[config.mk]
export PLATFORM = asap7
export DESIGN_NAME = control_fsm_flat
export DESIGN_NICKNAME = d
export VERILOG_FILES = /design/src/rtl/ctrl_pkg.sv /design/src/rtl/control_fsm_if.sv /design/src/rtl/branch_cond_eval.sv /design/src/rtl/control_fsm.sv /design/src/flat_wrapper.sv
export SDC_FILE = /design/constraint.sdc
export NUM_CORES = 1
export LEC_CHECK = 0
export BUFFER_PORTS_ARGS = -buffer_cell BUFx4_ASAP7_75t_R
export CAP_MARGIN = 20
export CORE_ASPECT_RATIO = 0.9
export CORE_UTILIZATION = 30
export CORNER = BC
export DETAILED_ROUTE_END_ITERATION = 8
export MAX_ROUTING_LAYER = M5
export PLACE_DENSITY_LB_ADDON = 0.08
export SYNTH_ARGS = -nofsm -noshare
export SYNTH_HDL_FRONTEND = slang
export SYNTH_SLANG_ARGS = --single-unit
[constraint.sdc]
# times in ps, capacitances in fF
create_clock -name clk -period 295 [get_ports clk]
set_input_delay 14.75 -clock clk [delete_from_list [all_inputs] [get_ports clk]]
set_output_delay 14.75 -clock clk [all_outputs]
set_load 1 [all_outputs]
[src/rtl/ctrl_pkg.sv]
// Shared encodings for the multicycle control unit: states, opcodes,
// branch condition codes and PC-source selects.
package ctrl_pkg;

    typedef enum logic [2:0] {
        StIdle   = 3'd0,
        StFetch  = 3'd1,
        StDecode = 3'd2,
        StExe    = 3'd3,
        StMem    = 3'd4,
        StWb     = 3'd5,
        StHalt   = 3'd6
    } state_t;

    localparam logic [4:0] OP_ALUR = 5'b00000;
    localparam logic [4:0] OP_ALUI = 5'b00001;
    localparam logic [4:0] OP_LI   = 5'b00010;
    localparam logic [4:0] OP_MOV  = 5'b00011;
    localparam logic [4:0] OP_LD   = 5'b00100;
    localparam logic [4:0] OP_ST   = 5'b00101;
    localparam logic [4:0] OP_BCC  = 5'b00110;
    localparam logic [4:0] OP_JMP  = 5'b00111;
    localparam logic [4:0] OP_CMP  = 5'b01000;
    localparam logic [4:0] OP_HLT  = 5'b11111;

    localparam logic [2:0] COND_AL = 3'b000;
    localparam logic [2:0] COND_EQ = 3'b001;
    localparam logic [2:0] COND_NE = 3'b010;
    localparam logic [2:0] COND_CS = 3'b011;
    localparam logic [2:0] COND_CC = 3'b100;
    localparam logic [2:0] COND_MI = 3'b101;
    localparam logic [2:0] COND_PL = 3'b110;
    localparam logic [2:0] COND_NV = 3'b111;

    localparam logic [1:0] JMP_SEQ = 2'b00;
    localparam logic [1:0] JMP_IMM = 2'b01;
    localparam logic [1:0] JMP_RM  = 2'b10;

    // True for every opcode the datapath implements (HLT included).
    function automatic logic is_defined_op(input logic [4:0] op);
        return (op <= OP_CMP) || (op == OP_HLT);
    endfunction

endpackage

[src/rtl/control_fsm_if.sv]
// Instruction/flag inputs and datapath control outputs of the control unit.
interface control_fsm_if #(
    parameter int unsigned CNT_W = 16
);
    logic             TBorNot;
    logic [7:0]       InsM;
    logic [1:0]       InsL;
    logic [2:0]       PSW_NZC;
    logic [1:0]       Jump;
    logic             Branch, Buff_PC;
    logic             WBresource, PCplus1orWB, RBresource, WE_RF, LI;
    logic             oprandB, Flag, ALUop, Buff_PSW, Buff_OutR;
    logic             MEMresource, LIorMOV, ALUorNot, Buff_MEMIns, WE_MEM;
    logic             Halted, IllegalOp;
    logic [2:0]       State;
    logic [CNT_W-1:0] RetireCnt;

    // Control unit side.
    modport master (
        input  TBorNot, InsM, InsL, PSW_NZC,
        output Jump, Branch, Buff_PC,
        output WBresource, PCplus1orWB, RBresource, WE_RF, LI,
        output oprandB, Flag, ALUop, Buff_PSW, Buff_OutR,
        output MEMresource, LIorMOV, ALUorNot, Buff_MEMIns, WE_MEM,
        output Halted, IllegalOp, State, RetireCnt
    );

    // Datapath side.
    modport slave (
        output TBorNot, InsM, InsL, PSW_NZC,
        input  Jump, Branch, Buff_PC,
        input  WBresource, PCplus1orWB, RBresource, WE_RF, LI,
        input  oprandB, Flag, ALUop, Buff_PSW, Buff_OutR,
        input  MEMresource, LIorMOV, ALUorNot, Buff_MEMIns, WE_MEM,
        input  Halted, IllegalOp, State, RetireCnt
    );
endinterface

[src/rtl/branch_cond_eval.sv]
// Evaluates a branch condition code against the {N,Z,C} flags.
module branch_cond_eval
    import ctrl_pkg::*;
(
    input  logic [2:0] cond,
    input  logic [2:0] psw_nzc,
    output logic       cond_met
);
    logic n_flag, z_flag, c_flag;
    assign {n_flag, z_flag, c_flag} = psw_nzc;

    // Pure decode of the condition code.
    always_comb begin
        cond_met = 1'b0;
        unique case (cond)
            COND_AL: cond_met = 1'b1;
            COND_EQ: cond_met = z_flag;
            COND_NE: cond_met = ~z_flag;
            COND_CS: cond_met = c_flag;
            COND_CC: cond_met = ~c_flag;
            COND_MI: cond_met = n_flag;
            COND_PL: cond_met = ~n_flag;
            COND_NV: cond_met = 1'b0;
            default: cond_met = 1'b0;
        endcase
    end
endmodule

[src/rtl/control_fsm.sv]
// Multicycle control unit: FETCH/DECODE/EXE/MEM/WB sequencing with Moore
// control decode, testbench-ownership abort, HALT, sticky illegal-op flag
// and a retired-instruction counter.
module control_fsm
    import ctrl_pkg::*;
#(
    parameter int unsigned IDLE_ON_RST = 1,
    parameter int unsigned CNT_W       = 16
) (
    input  logic          clk,
    input  logic          Rst,
    control_fsm_if.master bus
);
    localparam state_t RstState = (IDLE_ON_RST != 0) ? StIdle : StFetch;

    state_t           state_q, state_d;
    logic             illegal_q;
    logic [CNT_W-1:0] cnt_q;
    logic             retire;
    logic             last;
    logic             cond_met;
    logic [4:0]       op;

    assign op = bus.InsM[7:3];

    branch_cond_eval u_cond (
        .cond     (bus.InsM[2:0]),
        .psw_nzc  (bus.PSW_NZC),
        .cond_met (cond_met)
    );

    // State, sticky illegal flag and retire counter.
    always_ff @(posedge clk or posedge Rst) begin
        if (Rst) begin
            state_q   <= RstState;
            illegal_q <= 1'b0;
            cnt_q     <= '0;
        end else begin
            state_q <= state_d;
            if (state_q == StDecode && !is_defined_op(op)) illegal_q <= 1'b1;
            if (retire) cnt_q <= cnt_q + CNT_W'(1);
        end
    end

    // Next state and per-state control decode.
    always_comb begin
        state_d         = state_q;
        last            = 1'b0;
        retire          = 1'b0;
        bus.Jump        = JMP_SEQ;
        bus.Branch      = 1'b0;
        bus.Buff_PC     = 1'b0;
        bus.WBresource  = 1'b0;
        bus.PCplus1orWB = 1'b0;
        bus.RBresource  = 1'b0;
        bus.WE_RF       = 1'b0;
        bus.LI          = 1'b0;
        bus.oprandB     = 1'b0;
        bus.Flag        = 1'b0;
        bus.ALUop       = 1'b0;
        bus.Buff_PSW    = 1'b0;
        bus.Buff_OutR   = 1'b0;
        bus.MEMresource = 1'b0;
        bus.LIorMOV     = 1'b0;
        bus.ALUorNot    = 1'b0;
        bus.Buff_MEMIns = 1'b0;
        bus.WE_MEM      = 1'b0;
        unique case (state_q)
            StIdle: if (!bus.TBorNot) state_d = StFetch;
            StFetch: begin
                bus.Buff_MEMIns = 1'b1;
                state_d         = StDecode;
            end
            StDecode: begin
                bus.Buff_OutR = 1'b1;
                state_d       = (op == OP_HLT) ? StHalt : StExe;
            end
            StExe: begin
                state_d = StMem;
                case (op)
                    OP_ALUR: begin
                        bus.ALUop    = bus.InsL[1];
                        bus.Flag     = bus.InsL[0];
                        bus.Buff_PSW = 1'b1;
                    end
                    OP_ALUI: begin
                        bus.oprandB  = 1'b1;
                        bus.ALUop    = bus.InsL[0];
                        bus.Buff_PSW = 1'b1;
                    end
                    OP_LI, OP_MOV: bus.LI = 1'b1;
                    OP_LD, OP_ST:  bus.oprandB = 1'b1;
                    OP_BCC: begin
                        bus.Buff_PC = 1'b1;
                        bus.Branch  = cond_met;
                        last        = 1'b1;
                    end
                    OP_JMP: begin
                        // InsL[0] picks register target, InsL[1] links into RF.
                        bus.Buff_PC = 1'b1;
                        bus.Jump    = bus.InsL[0] ? JMP_RM : JMP_IMM;
                        bus.WE_RF   = bus.InsL[1];
                        last        = 1'b1;
                    end
                    OP_CMP: begin
                        bus.ALUop    = 1'b1;
                        bus.Buff_PSW = 1'b1;
                        bus.Buff_PC  = 1'b1;
                        last         = 1'b1;
                    end
                    default: begin
                        bus.Buff_PC = 1'b1;
                        last        = 1'b1;
                    end
                endcase
            end
            StMem: begin
                state_d = StWb;
                case (op)
                    OP_LI:  bus.ALUorNot = 1'b1;
                    OP_MOV: begin
                        bus.ALUorNot = 1'b1;
                        bus.LIorMOV  = 1'b1;
                    end
                    OP_LD:  bus.MEMresource = 1'b1;
                    OP_ST: begin
                        bus.MEMresource = 1'b1;
                        bus.WE_MEM      = 1'b1;
                        bus.Buff_PC     = 1'b1;
                        last            = 1'b1;
                    end
                    OP_ALUR, OP_ALUI: ;
                    default: last = 1'b1;
                endcase
            end
            StWb: begin
                last        = 1'b1;
                bus.WE_RF   = 1'b1;
                bus.Buff_PC = 1'b1;
                if (op == OP_LD) begin
                    bus.WBresource = 1'b1;
                    bus.RBresource = 1'b1;
                end else begin
                    bus.PCplus1orWB = 1'b1;
                end
            end
            StHalt: ;
            default: state_d = RstState;
        endcase
        if (last) begin
            state_d = StFetch;
            retire  = 1'b1;
        end
        // Testbench taking memory back aborts the instruction with no side effects.
        if (bus.TBorNot && state_q != StHalt && state_q != StIdle) begin
            state_d     = StIdle;
            retire      = 1'b0;
            bus.Buff_PC = 1'b0;
            bus.WE_RF   = 1'b0;
            bus.WE_MEM  = 1'b0;
        end
    end

    assign bus.Halted    = (state_q == StHalt);
    assign bus.IllegalOp = illegal_q;
    assign bus.State     = state_q;
    assign bus.RetireCnt = cnt_q;
endmodule

[src/flat_wrapper.sv]
// flat-port wrapper written by rule: the top's interface ports become plain ports
module control_fsm_flat import ctrl_pkg::*;
#(
    parameter int unsigned IDLE_ON_RST = 1,
    parameter int unsigned CNT_W       = 16
)
  (clk, Rst, bus_TBorNot, bus_InsM, bus_InsL, bus_PSW_NZC, bus_Jump, bus_Branch, bus_Buff_PC, bus_WBresource, bus_PCplus1orWB, bus_RBresource, bus_WE_RF, bus_LI, bus_oprandB, bus_Flag, bus_ALUop, bus_Buff_PSW, bus_Buff_OutR, bus_MEMresource, bus_LIorMOV, bus_ALUorNot, bus_Buff_MEMIns, bus_WE_MEM, bus_Halted, bus_IllegalOp, bus_State, bus_RetireCnt);
  control_fsm_if #(.CNT_W(CNT_W)) bus_i ();
  input  logic clk;
  input  logic Rst;
  input wire logic [$bits(bus_i.TBorNot)-1:0] bus_TBorNot;
  input wire logic [$bits(bus_i.InsM)-1:0] bus_InsM;
  input wire logic [$bits(bus_i.InsL)-1:0] bus_InsL;
  input wire logic [$bits(bus_i.PSW_NZC)-1:0] bus_PSW_NZC;
  output wire logic [$bits(bus_i.Jump)-1:0] bus_Jump;
  output wire logic [$bits(bus_i.Branch)-1:0] bus_Branch;
  output wire logic [$bits(bus_i.Buff_PC)-1:0] bus_Buff_PC;
  output wire logic [$bits(bus_i.WBresource)-1:0] bus_WBresource;
  output wire logic [$bits(bus_i.PCplus1orWB)-1:0] bus_PCplus1orWB;
  output wire logic [$bits(bus_i.RBresource)-1:0] bus_RBresource;
  output wire logic [$bits(bus_i.WE_RF)-1:0] bus_WE_RF;
  output wire logic [$bits(bus_i.LI)-1:0] bus_LI;
  output wire logic [$bits(bus_i.oprandB)-1:0] bus_oprandB;
  output wire logic [$bits(bus_i.Flag)-1:0] bus_Flag;
  output wire logic [$bits(bus_i.ALUop)-1:0] bus_ALUop;
  output wire logic [$bits(bus_i.Buff_PSW)-1:0] bus_Buff_PSW;
  output wire logic [$bits(bus_i.Buff_OutR)-1:0] bus_Buff_OutR;
  output wire logic [$bits(bus_i.MEMresource)-1:0] bus_MEMresource;
  output wire logic [$bits(bus_i.LIorMOV)-1:0] bus_LIorMOV;
  output wire logic [$bits(bus_i.ALUorNot)-1:0] bus_ALUorNot;
  output wire logic [$bits(bus_i.Buff_MEMIns)-1:0] bus_Buff_MEMIns;
  output wire logic [$bits(bus_i.WE_MEM)-1:0] bus_WE_MEM;
  output wire logic [$bits(bus_i.Halted)-1:0] bus_Halted;
  output wire logic [$bits(bus_i.IllegalOp)-1:0] bus_IllegalOp;
  output wire logic [$bits(bus_i.State)-1:0] bus_State;
  output wire logic [$bits(bus_i.RetireCnt)-1:0] bus_RetireCnt;
  assign bus_i.TBorNot = bus_TBorNot;
  assign bus_i.InsM = bus_InsM;
  assign bus_i.InsL = bus_InsL;
  assign bus_i.PSW_NZC = bus_PSW_NZC;
  assign bus_Jump = bus_i.Jump;
  assign bus_Branch = bus_i.Branch;
  assign bus_Buff_PC = bus_i.Buff_PC;
  assign bus_WBresource = bus_i.WBresource;
  assign bus_PCplus1orWB = bus_i.PCplus1orWB;
  assign bus_RBresource = bus_i.RBresource;
  assign bus_WE_RF = bus_i.WE_RF;
  assign bus_LI = bus_i.LI;
  assign bus_oprandB = bus_i.oprandB;
  assign bus_Flag = bus_i.Flag;
  assign bus_ALUop = bus_i.ALUop;
  assign bus_Buff_PSW = bus_i.Buff_PSW;
  assign bus_Buff_OutR = bus_i.Buff_OutR;
  assign bus_MEMresource = bus_i.MEMresource;
  assign bus_LIorMOV = bus_i.LIorMOV;
  assign bus_ALUorNot = bus_i.ALUorNot;
  assign bus_Buff_MEMIns = bus_i.Buff_MEMIns;
  assign bus_WE_MEM = bus_i.WE_MEM;
  assign bus_Halted = bus_i.Halted;
  assign bus_IllegalOp = bus_i.IllegalOp;
  assign bus_State = bus_i.State;
  assign bus_RetireCnt = bus_i.RetireCnt;
  control_fsm #(.IDLE_ON_RST(IDLE_ON_RST), .CNT_W(CNT_W)) u_core (.clk(clk), .Rst(Rst), .bus(bus_i));
endmodule
### After elaboration in Yosys (flattened, before gate mapping)

Cells that the tools add are included.

| cells by class | value |
|---|---|
| add/sub/neg operators | 1 |
| $lt $le $gt $ge | 1 |
| equal/unequal tests | 25 |
| multiplexer cells | 45 |
| bitwise logic cells | 3 |
| reductions and logical operators | 17 |

Operators by type and width:

| cell | number |
|---|---|
| 1-bit 2-to-1 mux | 32 |
| 3-bit equality test, second input constant | 7 |
| 5-bit by 3-bit equality test with 1-bit output, second input constant | 4 |
| 3-bit case mux with 6 select lines | 1 |
| 16-bit by 1-bit adder with 16-bit output, second input constant | 1 |
| 3-bit by 2-bit equality test with 1-bit output, second input constant | 4 |
| 3-bit 2-to-1 mux | 4 |
| 5-bit by 2-bit equality test with 1-bit output, second input constant | 2 |
| 1-bit case mux with 3 select lines | 3 |
| 1-bit case mux with 8 select lines | 1 |
| 3-bit by 1-bit equality test with 1-bit output, second input constant | 2 |
| 3-bit zero test | 2 |
| 2-bit 2-to-1 mux | 3 |
| 2-bit OR reduction | 3 |
| 3-bit OR reduction | 2 |
| 6-bit OR reduction | 1 |
| 5-bit by 1-bit equality test with 1-bit output, second input constant | 1 |
| 5-bit by 4-bit equality test with 1-bit output, second input constant | 1 |
| 5-bit equality test, second input constant | 1 |
| 5-bit by 4-bit <= comparator with 1-bit output, second input constant | 1 |
| 5-bit zero test | 1 |
| 5-bit OR reduction | 1 |
| 4-bit by 2-bit != test with 1-bit output, second input constant | 1 |
| 1-bit logical AND | 3 |
| 8 further kinds | 10 |

| storage, ports and cells | value |
|---|---|
| flip-flop bits (word level) | 20 |
| input port bits | 16 |
| output and inout port bits | 40 |
| logic and storage cells | 95 |

### Logic depth before layout (Yosys ltp)

Gate-level depths: netlist of the first run.

| logic depth | value |
|---|---|
| depth after elaboration | 6 |
| depth in mapped cells | 8 |
| gate-level depth less buffers | 5 |

### Cells and area by module

Synthesis of the first run repeated with hierarchy kept, for this count alone.

| unflattened totals | value |
|---|---|
| cell total of the unflattened synthesis | 168 |
| area total of the unflattened synthesis | 21.826 um2 |

Modules (own cells, without submodules):

| module | instances | cells an instance | area an instance (um2) | sequential area each (um2) |
|---|---|---|---|---|
| control_fsm | 1 | 155 | 20.820 | 7.582 |
| branch_cond_eval | 1 | 13 | 1.006 | 0.000 |

### Worst setup path after synthesis of the first run

Ideal clock, no wire load.

| timing | value |
|---|---|
| path kind | register -> register |
| start | register u_core.cnt_q[0] (netlist: u_core.bus.RetireCnt[0]) |
| end | register u_core.cnt_q[15] (netlist: u_core.bus.RetireCnt[15]) |
| library setup time | 15.2 ps |
| arrival time | 212.9 ps |
| required time | 279.8 ps |
| setup slack | 66.9 ps |
| cell stages (with the launch flop) | 6 |
| path buffers | 0 |
| clock period less this slack | 228.1 ps |
| cell sequence | DFFASRHQNx1 OR4x1 OR4x1 OR5x1 OR5x1 XNOR2x1 |

| between the ends | value |
|---|---|
| cells in the longest elaborated chain, start to end | 1 |

Ends and longest elaborated chain:

| what | RTL line | text |
|---|---|---|
| start, declared | control_fsm.sv:18 | `logic [CNT_W-1:0] cnt_q;` |
| start signal, assigned | control_fsm.sv:41 | `if (retire) cnt_q <= cnt_q + CNT_W'(1);` |
| 16-bit by 1-bit adder with 16-bit output | control_fsm.sv:41 |  |

Every way passes these cells.
A chain may end at the register's enable or synchronous reset.

### Worst setup path in the final report of the first run

| timing | value |
|---|---|
| start | register u_core.state_q[0] (netlist: u_core.bus.State[0]) |
| end | output bus_Branch |

| between the ends | value |
|---|---|
| cells in the longest elaborated chain, start to end | 2 |

Ends and longest elaborated chain:

| what | RTL line | text |
|---|---|---|
| start, declared | control_fsm.sv:16 | `state_t state_q, state_d;` |
| start signal, assigned | control_fsm.sv:35 | `state_q <= RstState;` |
| start signal, assigned | control_fsm.sv:39 | `state_q <= state_d;` |
| 3-bit by 2-bit equality test with 1-bit output | control_fsm.sv:68 | `unique case (state_q)` |
| 1-bit 2-to-1 mux | control_fsm.sv:68 |  |
| end, declared | flat_wrapper.sv:16 | `output wire logic [$bits(bus_i.Branch)-1:0] bus_Branch;` |

Every way passes these cells.

==> results of run 1 <==
## final cells by class
type	instances	area, um^2	area share (%)
Timing Repair Buffer	57	5.76	20.2
Tap cell	58	1.69	5.94
Multi-Input combinational cell	94	10.6	37.1
Inverter	36	1.62	5.68
Tie cell	20	0.875	3.07
Clock buffer	4	0.394	1.38
Sequential cell	20	7.58	26.6
## Yosys cell counts
cell / n
AO32x1: 1
AO22x1: 1
OR3x2: 1
NOR3x1: 2
OR5x1: 6
OR4x1: 9
INVx2: 3
XOR2x2: 1
AOI21x1: 2
INVx1: 33
OAI21x1: 3
AND4x1: 1
TIEHIx1: 1
OR3x1: 10
AOI211x1: 1
AND5x1: 6
XNOR2x2: 7
DFFASRHQNx1: 20
AO21x1: 6
AND3x1: 13
AND2x2: 6
BUFx6f: 2
NAND2x1: 2
NOR2x1: 1
OA21x2: 4
BUFx3: 1
BUFx2: 6
OA211x2: 4
XNOR2x1: 7
BUFx12f: 1
## cell families (layout without fill, tap and decap cells)
logic type	after synthesis	in the layout	synth area share, %
AOI/OAI and AO/OA	22	22	11.5
xor gates and xnor gates	15	15	12.0
buffers and inverters	46	97	12.9
DFF	20	20	36.3
other	1	20	0.209
and+or+nand+nor	57	57	27.0
## critical path, cell delays in order (launching register included)
cell and delay (ps):
DFFASRHQNx1 65, INVx2 21, AND3x1 26, AND3x1 28, AND5x1 33, OA21x2 17, BUFx4 17
## metrics by stage
stage | cell area (um^2) | instances | util, % | hold slack [ps] | power, mW
detailed placement | 27.9 | 283 | 40.8 | 28.0 | 0.399
CTS | 28.5 | 289 | 41.6 | 10.6 | 0.460
global route | 28.5 | 289 | 41.6 | 10.7 | 0.473
global placement | 27.9 | 283 | 40.8 | 28.4 | 0.398
finish | 28.5 | 289 | 41.6 | 11.4 | 0.455
floorplan | 21.7 | 180 | - | 9.33 | 0.319
## worst min path at each step
stage	start	endpoint	slack, ps	cells after the start
floorplan	bus_TBorNot	u_core.bus.State[0]	9	1
global placement	bus_TBorNot	u_core.bus.State[0]	28	2
detailed placement	bus_TBorNot	u_core.bus.State[0]	28	2
CTS	bus_TBorNot	u_core.bus.State[0]	11	4
global route	bus_TBorNot	u_core.bus.State[0]	11	4
finish	Rst	u_core.bus.RetireCnt[5]	11	2
## metal layers
layer  vias to the layer above  share of wire [%]
M1                         658                  -
M2                         897                 42
M3                         113                 46
M4                          35                7.5
M5                           0                4.6
M6                           0                  0
M7                           -                  0
## where the power goes
group	internal (mW)	switching, mW	total, mW
Sequential	0.147	0.0338	0.181
Clock	0.0291	0.0321	0.0612
Combinational	0.124	0.0885	0.213
## registers in the layout, summed over array words and instances, names as in the netlist
signal	count
u_core.bus.IllegalOp	1
u_core.bus.RetireCnt	16
u_core.bus.State	3
## repair_timing
action,in CTS,in global routing
setup buffers,0,0
hold endpoints to repair,1,0
hold buffers,2,0
==> impl_metrics.json, run 1 <==
{
  "status": "finished clean",
  "ys_ff_latch": 20,
  "fp.dieH_um": 9.91,
  "crit_type": "register to primary output",
  "die-area_um2": 107,
  "rr_endpoint": "u_core.bus.RetireCnt[11]",
  "grt_pass1_vias": 1621,
  "cp-startpoint": "u_core.bus.State[0]",
  "rows": 29,
  "wl_per_cell_um": 1.57,
  "ctsResizeCount": 0,
  "gr-total-overflow": 0,
  "ys_seq_area_share_pct": 36.3,
  "vdd_drop_max_mv": 4.34,
  "die_w_um": 10.8,
  "endpoint": "bus_Branch",
  "drt-initial-drc-count": 48,
  "cts_max_level": 1,
  "final_antenna_net_count": 0,
  "wl_m4_um": 34,
  "leakage_nw": 16.8,
  "rr_worst_depth": 5,
  "final_common_cell": "BUFx4",
  "nFillCells": 371,
  "syn_area_um2": 20.9,
  "io_pins": 56,
  "drtPass1Iterations": 2,
  "avgViaCountPerCell": 5.89,
  "nets": 248,
  "cts_buffers": 3,
  "synth_top_cell_by_area": "DFFASRHQNx1",
  "grt_max_degree": 21,
  "synth_area_leaders": "DFFASRHQNx1 36%, INVx1 6.9%, XNOR2x1 5.9%",
  "timing.slew.headroom_pct": 61.8,
  "path_clk_slew_ps": 25,
  "tightest_slew_ps": 122,
  "grt.busiest_layer": "M2",
  "yosys_warnings": 1,
  "cts-root-buf": "BUFx2",
  "start_util_pct": 30.5,
  "crit_arrival_ps": 244,
  "setup_viol": 0,
  "fin_skew_ps": 2.49,
  "setup_slack_ps": 36.0,
  "worstPathMaxFanout": 9,
  "cts_tree": "built",
  "grtUsagem3_pct": 9.48,
  "totalNegativeSetupSlack_ps": 0,
  "rr_startpoint": "u_core.bus.RetireCnt[0]",
  "core-area_um2": 68.5,
  "yosysUniqueCellTypes": 30,
  "p_per_area_nw_per_um2": 16000,
  "grt.m4_usage_pct": 2.37,
  "avgSynthCellArea_um2": 0.130,
  "synth.top_cell.area_share_pct": 36.3,
  "hold_class": "input pin to async pin",
  "end_kind": "primary output",
  "wl_m3_um": 208,
  "grt_first_pass_wirelength_um": 734,
  "final_hold_viol_count": 0,
  "synthCells": 161,
  "grt.total_usage_pct": 6.89,
  "cts_max_path_buffers": 2,
  "final_cell_mix": "55 x BUFx4, 33 x INVx1, 20 x DFFASRHQNx1, 20 x TIEHIx1, 13 x AND3x1",
  "start_kind": "register",
  "area_growth_pct": 36.4,
  "min_period_over_period_pct": 87.8,
  "period_needed_ps": 259,
  "routed_wirelength_um": 455,
  "rrSetupSlack_ps": 51,
  "layout-drive-gt1-share_pct": 37.7,
  "max_cap_violations": 0,
  "rsz0062_at_grt": "false",
  "timing.fmax_mhz": 3860,
  "drc": 0,
  "pre_cts_ws_ps": 55.4,
  "clock_latency_ps": 34,
  "antenna_cells": 0,
  "vias": 1703,
  "io_buffer_count": 55,
  "grt_util_m2_pct": 12.7,
  "place_congestion": 0.556,
  "wl_m2_um": 191,
  "dpl.hpwl_um": 352,
  "clock_sinks": 20,
  "maxSlewViolCount": 0,
  "critPathRequiredTime_ps": 280
}
Note: power is estimated with default switching activity, not from simulation.
==> inputs of run 2 (changes only) <==
Settings changed: CORE_UTILIZATION 30 to 51.
==> run 2 against run 1 <==
Non-clock buffer count stayed put. Sequential power hardly changed. Hold slack worse by 2.3 ps. Fmax hardly changed. Global-route usage is 3.2 points higher. Critical endpoint unchanged. Largest cell class unchanged. Sequential share of layout area is 0.49 points higher.
==> impl_metrics.json, run 2 (synthesis gave the netlist of run 1 again) <==
{
  "nets": 248,
  "vias": 1743,
  "wl_per_cell_um": 1.59,
  "power.total_mw": 0.445,
  "drt-initial-drc-count": 27,
  "pre_cts_ws_ps": 57.3,
  "nFillCells": 213,
  "setup_slack_ps": 35.8,
  "path_clk_slew_ps": 28,
  "worstPathMaxFanout": 9,
  "crit_type": "register to primary output",
  "cts_tree": "built",
  "hold_class": "input pin to async pin",
  "final_common_cell": "BUFx4",
  "drtPass1Iterations": 2,
  "io_buffer_count": 55,
  "setup_viol": 0,
  "io_pins": 56,
  "min_period_over_period_pct": 87.9,
  "rows": 22,
  "end_kind": "primary output",
  "antenna_cells": 0,
  "tightest_slew_ps": 129,
  "largest_register_ffs": 16,
  "rr_worst_depth": 5,
  "clock_sinks": 20,
  "leakage_nw": 16.7,
  "cts_buffers": 3,
  "vdd_drop_max_mv": 4.23,
  "cp-startpoint": "u_core.bus.State[0]",
  "place_congestion": 0.598,
  "final_hold_viol_count": 0,
  "rr_startpoint": "u_core.bus.RetireCnt[0]",
  "final_cell_mix": "55 x BUFx4, 33 x INVx1, 20 x DFFASRHQNx1, 20 x TIEHIx1, 13 x AND3x1",
  "avgViaCountPerCell": 6.34,
  "totalNegativeSetupSlack_ps": 0,
  "start_kind": "register",
  "cts_max_level": 1,
  "start_util_pct": 52.5,
  "crit_arrival_ps": 244,
  "cp_common_cell": "AND3x1",
  "grt_first_pass_wirelength_um": 729,
  "cts-root-buf": "BUFx2",
  "drc": 0,
  "rr_endpoint": "u_core.bus.RetireCnt[11]",
  "cts_setup_buffers": 0,
  "die-area_um2": 70.6,
  "whs_ps": 9.08,
  "layout-drive-gt1-share_pct": 37.7,
  "routed_wirelength_um": 438,
  "critPathBufInv": 2,
  "max_cap_violations": 0,
  "period_needed_ps": 259,
  "crit_chain": "INVx2 > AND3x1 > AND3x1 > AND5x1 > OA21x2 > BUFx4",
  "cp_top_family": "simple AND/OR/NAND/NOR gates",
  "final_antenna_net_count": 0,
  "die_w_um": 8.74,
  "timing.slew.headroom_pct": 59.8,
  "core-area_um2": 39.8,
  "cts_max_path_buffers": 2,
  "cpMaxStageDelayCell": "DFFASRHQNx1",
  "fin_skew_ps": 2.77,
  "timing.fmax_mhz": 3860,
  "grt_max_degree": 21,
  "critical_path.max_stage_delay_ps": 65,
  "area_growth_pct": 33.9,
  "rrSetupSlack_ps": 52,
  "clock_latency_ps": 36,
  "rsz0062_at_grt": "false",
  "grt.total_usage_pct": 10.1,
  "dpl.hpwl_um": 354,
  "critPathRequiredTime_ps": 280,
  "maxSlewViolCount": 0,
  "gr-total-overflow": 0,
  "p_per_area_nw_per_um2": 15900,
  "fp.dieH_um": 8.07,
  "status": "finished clean",
  "grt_pass1_vias": 1705
}
## run 2: through the flow
stage                     util (%)  cell area (um^2)  instances
after detailed placement      69.2              27.5        269
final                         70.3              28.0        275
after global routing          70.3              28.0        275
after global placement        69.2              27.5        269
after floorplan                  -              21.7        180
after CTS                     70.3              28.0        275
## run 2: worst max path at each step
stage,to,slack [ps],depth (start not counted)
3_3_place_gp,u_core.bus.RetireCnt[15],61,5
5_1_grt,bus_Branch,31,6
3_5_place_dp,u_core.bus.RetireCnt[15],57,5
2_1_floorplan,u_core.bus.RetireCnt[15],67,5
6_report,bus_Branch,36,6
4_1_cts,bus_Branch,38,6
## run 2: timing repair
action / CTS / global route
hold buffers: 2 / 0
gates resized for setup: 0 / 0
hold endpoints to repair: 1 / 0
## run 2: worst register-to-register path: cells and delay by family, from the launching register on
family | cells | stage delay, ps
and+or+nand+nor | 4 | 149
DFF | 1 | 60
xor gates and xnor gates | 1 | 22
## run 2: report_power, final
part	switching (mW)	internal, mW
Sequential	0.0347	0.147
Clock	0.0346	0.0158
Combinational	0.0886	0.124
Total	0.158	0.287
## run 2: layer usage
layer	vias up	wire length [um]	track usage [%]
M5	0	25	2.78
M7	-	0	-
M1	659	-	-
M6	0	0	-
M3	124	226	16.5
M2	916	148	16.1
M4	44	37	2.33
## run 2: layout make-up
type | instances | area, um^2 | area share (%)
Clock buffer | 3 | 0.219 | 0.782
Inverter | 36 | 1.62 | 5.79
Timing Repair Buffer | 57 | 5.76 | 20.6
Tie cell | 20 | 0.875 | 3.13
Tap cell | 44 | 1.28 | 4.59
Multi-Input combinational cell | 94 | 10.6 | 37.7
Clock inverter | 1 | 0.0729 | 0.261
Sequential cell | 20 | 7.58 | 27.1
==> inputs of run 3 (changes only) <==
Settings changed: BUFFER_PORTS_ARGS -buffer_cell BUFx4_ASAP7_75t_R to unset, CORE_UTILIZATION 51 to 62, DONT_BUFFER_PORTS set to 1.
==> run 3 against run 2 <==
Clock power fell by 14%. Critical path depth fell by 1. Via count fell by 12%. Largest power group is now registers.
==> impl_metrics.json, run 3 (synthesis gave the netlist of run 1 again) <==
{
  "die_w_um": 8.12,
  "cp-startpoint": "u_core.bus.RetireCnt[0]",
  "place_congestion": 0.580,
  "clock_latency_ps": 34,
  "critPathRequiredTime_ps": 316,
  "grt_first_pass_wirelength_um": 642,
  "setup_viol": 0,
  "fp.dieH_um": 7.50,
  "drt-initial-drc-count": 40,
  "io_buffer_count": 0,
  "min_period_over_period_pct": 83.9,
  "end_kind": "register",
  "wl_per_cell_um": 1.80,
  "cts_tree": "built",
  "p_seq_share_pct": 49.5,
  "grt_pass1_vias": 1395,
  "drc": 0,
  "max_cap_violations": 0,
  "routed_wirelength_um": 394,
  "totalNegativeSetupSlack_ps": 0,
  "p_sw_share_pct": 37.9,
  "timing.fmax_mhz": 4040,
  "period_needed_ps": 248,
  "start_kind": "register",
  "start_util_pct": 63.9,
  "final_antenna_net_count": 0,
  "drtPass1Iterations": 2,
  "rr_worst_depth": 5,
  "power.total_mw": 0.366,
  "die-area_um2": 60.9,
  "final_common_cell": "INVx1",
  "leakage_nw": 11.1,
  "postPlaceCellArea_um2": 21.8,
  "fin_skew_ps": 3.54,
  "status": "finished clean",
  "rows": 20,
  "cts_buffers": 3,
  "rsz0062_at_grt": "false",
  "crit_arrival_ps": 269,
  "hold_class": "input pin to async pin",
  "cts_max_level": 1,
  "vias": 1540,
  "p_clk_share_pct": 11.8,
  "gr-total-overflow": 0,
  "rr_endpoint": "u_core.bus.RetireCnt[11]",
  "tightest_slew_ps": 123,
  "largest_register_ffs": 16,
  "fin_area_um2": 22.5,
  "crit_type": "register to register",
  "grt_max_degree": 21,
  "dpl.hpwl_um": 311,
  "avgViaCountPerCell": 7.03,
  "antenna_cells": 0,
  "area_growth_pct": 7.54,
  "rrSetupSlack_ps": 47,
  "p_switching_mw": 0.139,
  "final_hold_viol_count": 0,
  "clock_sinks": 20,
  "core-area_um2": 32.7,
  "layout-drive-gt1-share_pct": 19.6,
  "cts-root-buf": "BUFx2",
  "intPower_mw": 0.227,
  "path_clk_slew_ps": 24,
  "rr_startpoint": "u_core.bus.RetireCnt[0]",
  "maxSlewViolCount": 0,
  "nets": 197,
  "nFillCells": 182,
  "p_comb_share_pct": 38.7,
  "timing.slew.headroom_pct": 61.5,
  "final_cell_mix": "33 x INVx1, 20 x DFFASRHQNx1, 20 x TIEHIx1, 13 x AND3x1, 10 x OR3x1",
  "vdd_drop_max_mv": 3.28,
  "p_per_area_nw_per_um2": 16300,
  "io_pins": 56,
  "worstPathMaxFanout": 6,
  "cts_max_path_buffers": 2,
  "grt.total_usage_pct": 10.4
}
run 3: changes by cell type in the layout (fill, tap and decap cells not counted):
cell and delta:
BUFx4 -55, INVx3 -1, BUFx2 +4
run 3: worst max path at each step:
stage                               endpoint  slack [ps]  cells after the start
floorplan           u_core.bus.RetireCnt[15]          67                      5
global placement    u_core.bus.RetireCnt[15]          61                      5
detailed placement  u_core.bus.RetireCnt[15]          54                      5
CTS                 u_core.bus.RetireCnt[11]          52                      5
global route        u_core.bus.RetireCnt[11]          44                      5
finish              u_core.bus.RetireCnt[11]          47                      5
run 3: timing repair:
item,in CTS,in global routing
gates resized for setup,0,0
hold buffers,6,0
hold endpoints to repair,24,0
setup buffers,0,0
run 3: worst max-delay path: stages, from the launching register on:
cell and delay, ps:
DFFASRHQNx1 60, OR4x1 38, OR4x1 35, OR5x1 48, OR3x1 29, XNOR2x2 22
run 3: per-layer routing:
layer  track usage [%]  routed length (um)  up-vias
M1                   -                   -      552
M2                16.3                 130      833
M3                16.4                 193      116
M4                4.07                  42       39
M5                2.20                  27        0
M6                   -                   0        0
M7                   -                   0        -
run 3: layout make-up:
class / instances / area [um^2] / share of cell area, %
Clock buffer: 3 / 0.219 / 0.974
Inverter: 36 / 1.62 / 7.21
Multi-Input combinational cell: 94 / 10.6 / 47.0
Sequential cell: 20 / 7.58 / 33.8
Tap cell: 40 / 1.17 / 5.19
Tie cell: 20 / 0.875 / 3.90
Timing Repair Buffer: 6 / 0.437 / 1.95
run 3: power by group through the flow:
stage | registers, mW | clock network (mW) | logic, mW
2_1_floorplan | 0.177 | 0 | 0.142
3_3_place_gp | 0.183 | 0 | 0.138
3_5_place_dp | 0.184 | 0 | 0.140
4_1_cts | 0.181 | 0.0439 | 0.143
5_1_grt | 0.184 | 0.0456 | 0.149
6_report | 0.181 | 0.0433 | 0.142
run 3: per-stage QoR:
stage	utilization [%]	cells	setup WS, ps	hold WS, ps
4_1_cts	68.8	219	51.5	6.06
5_1_grt	68.8	219	43.8	6.10
2_1_floorplan	-	180	66.9	9.33
6_report	68.8	219	47.4	4.43
3_5_place_dp	66.7	210	54.5	9.83
3_3_place_gp	66.7	210	60.6	9.98
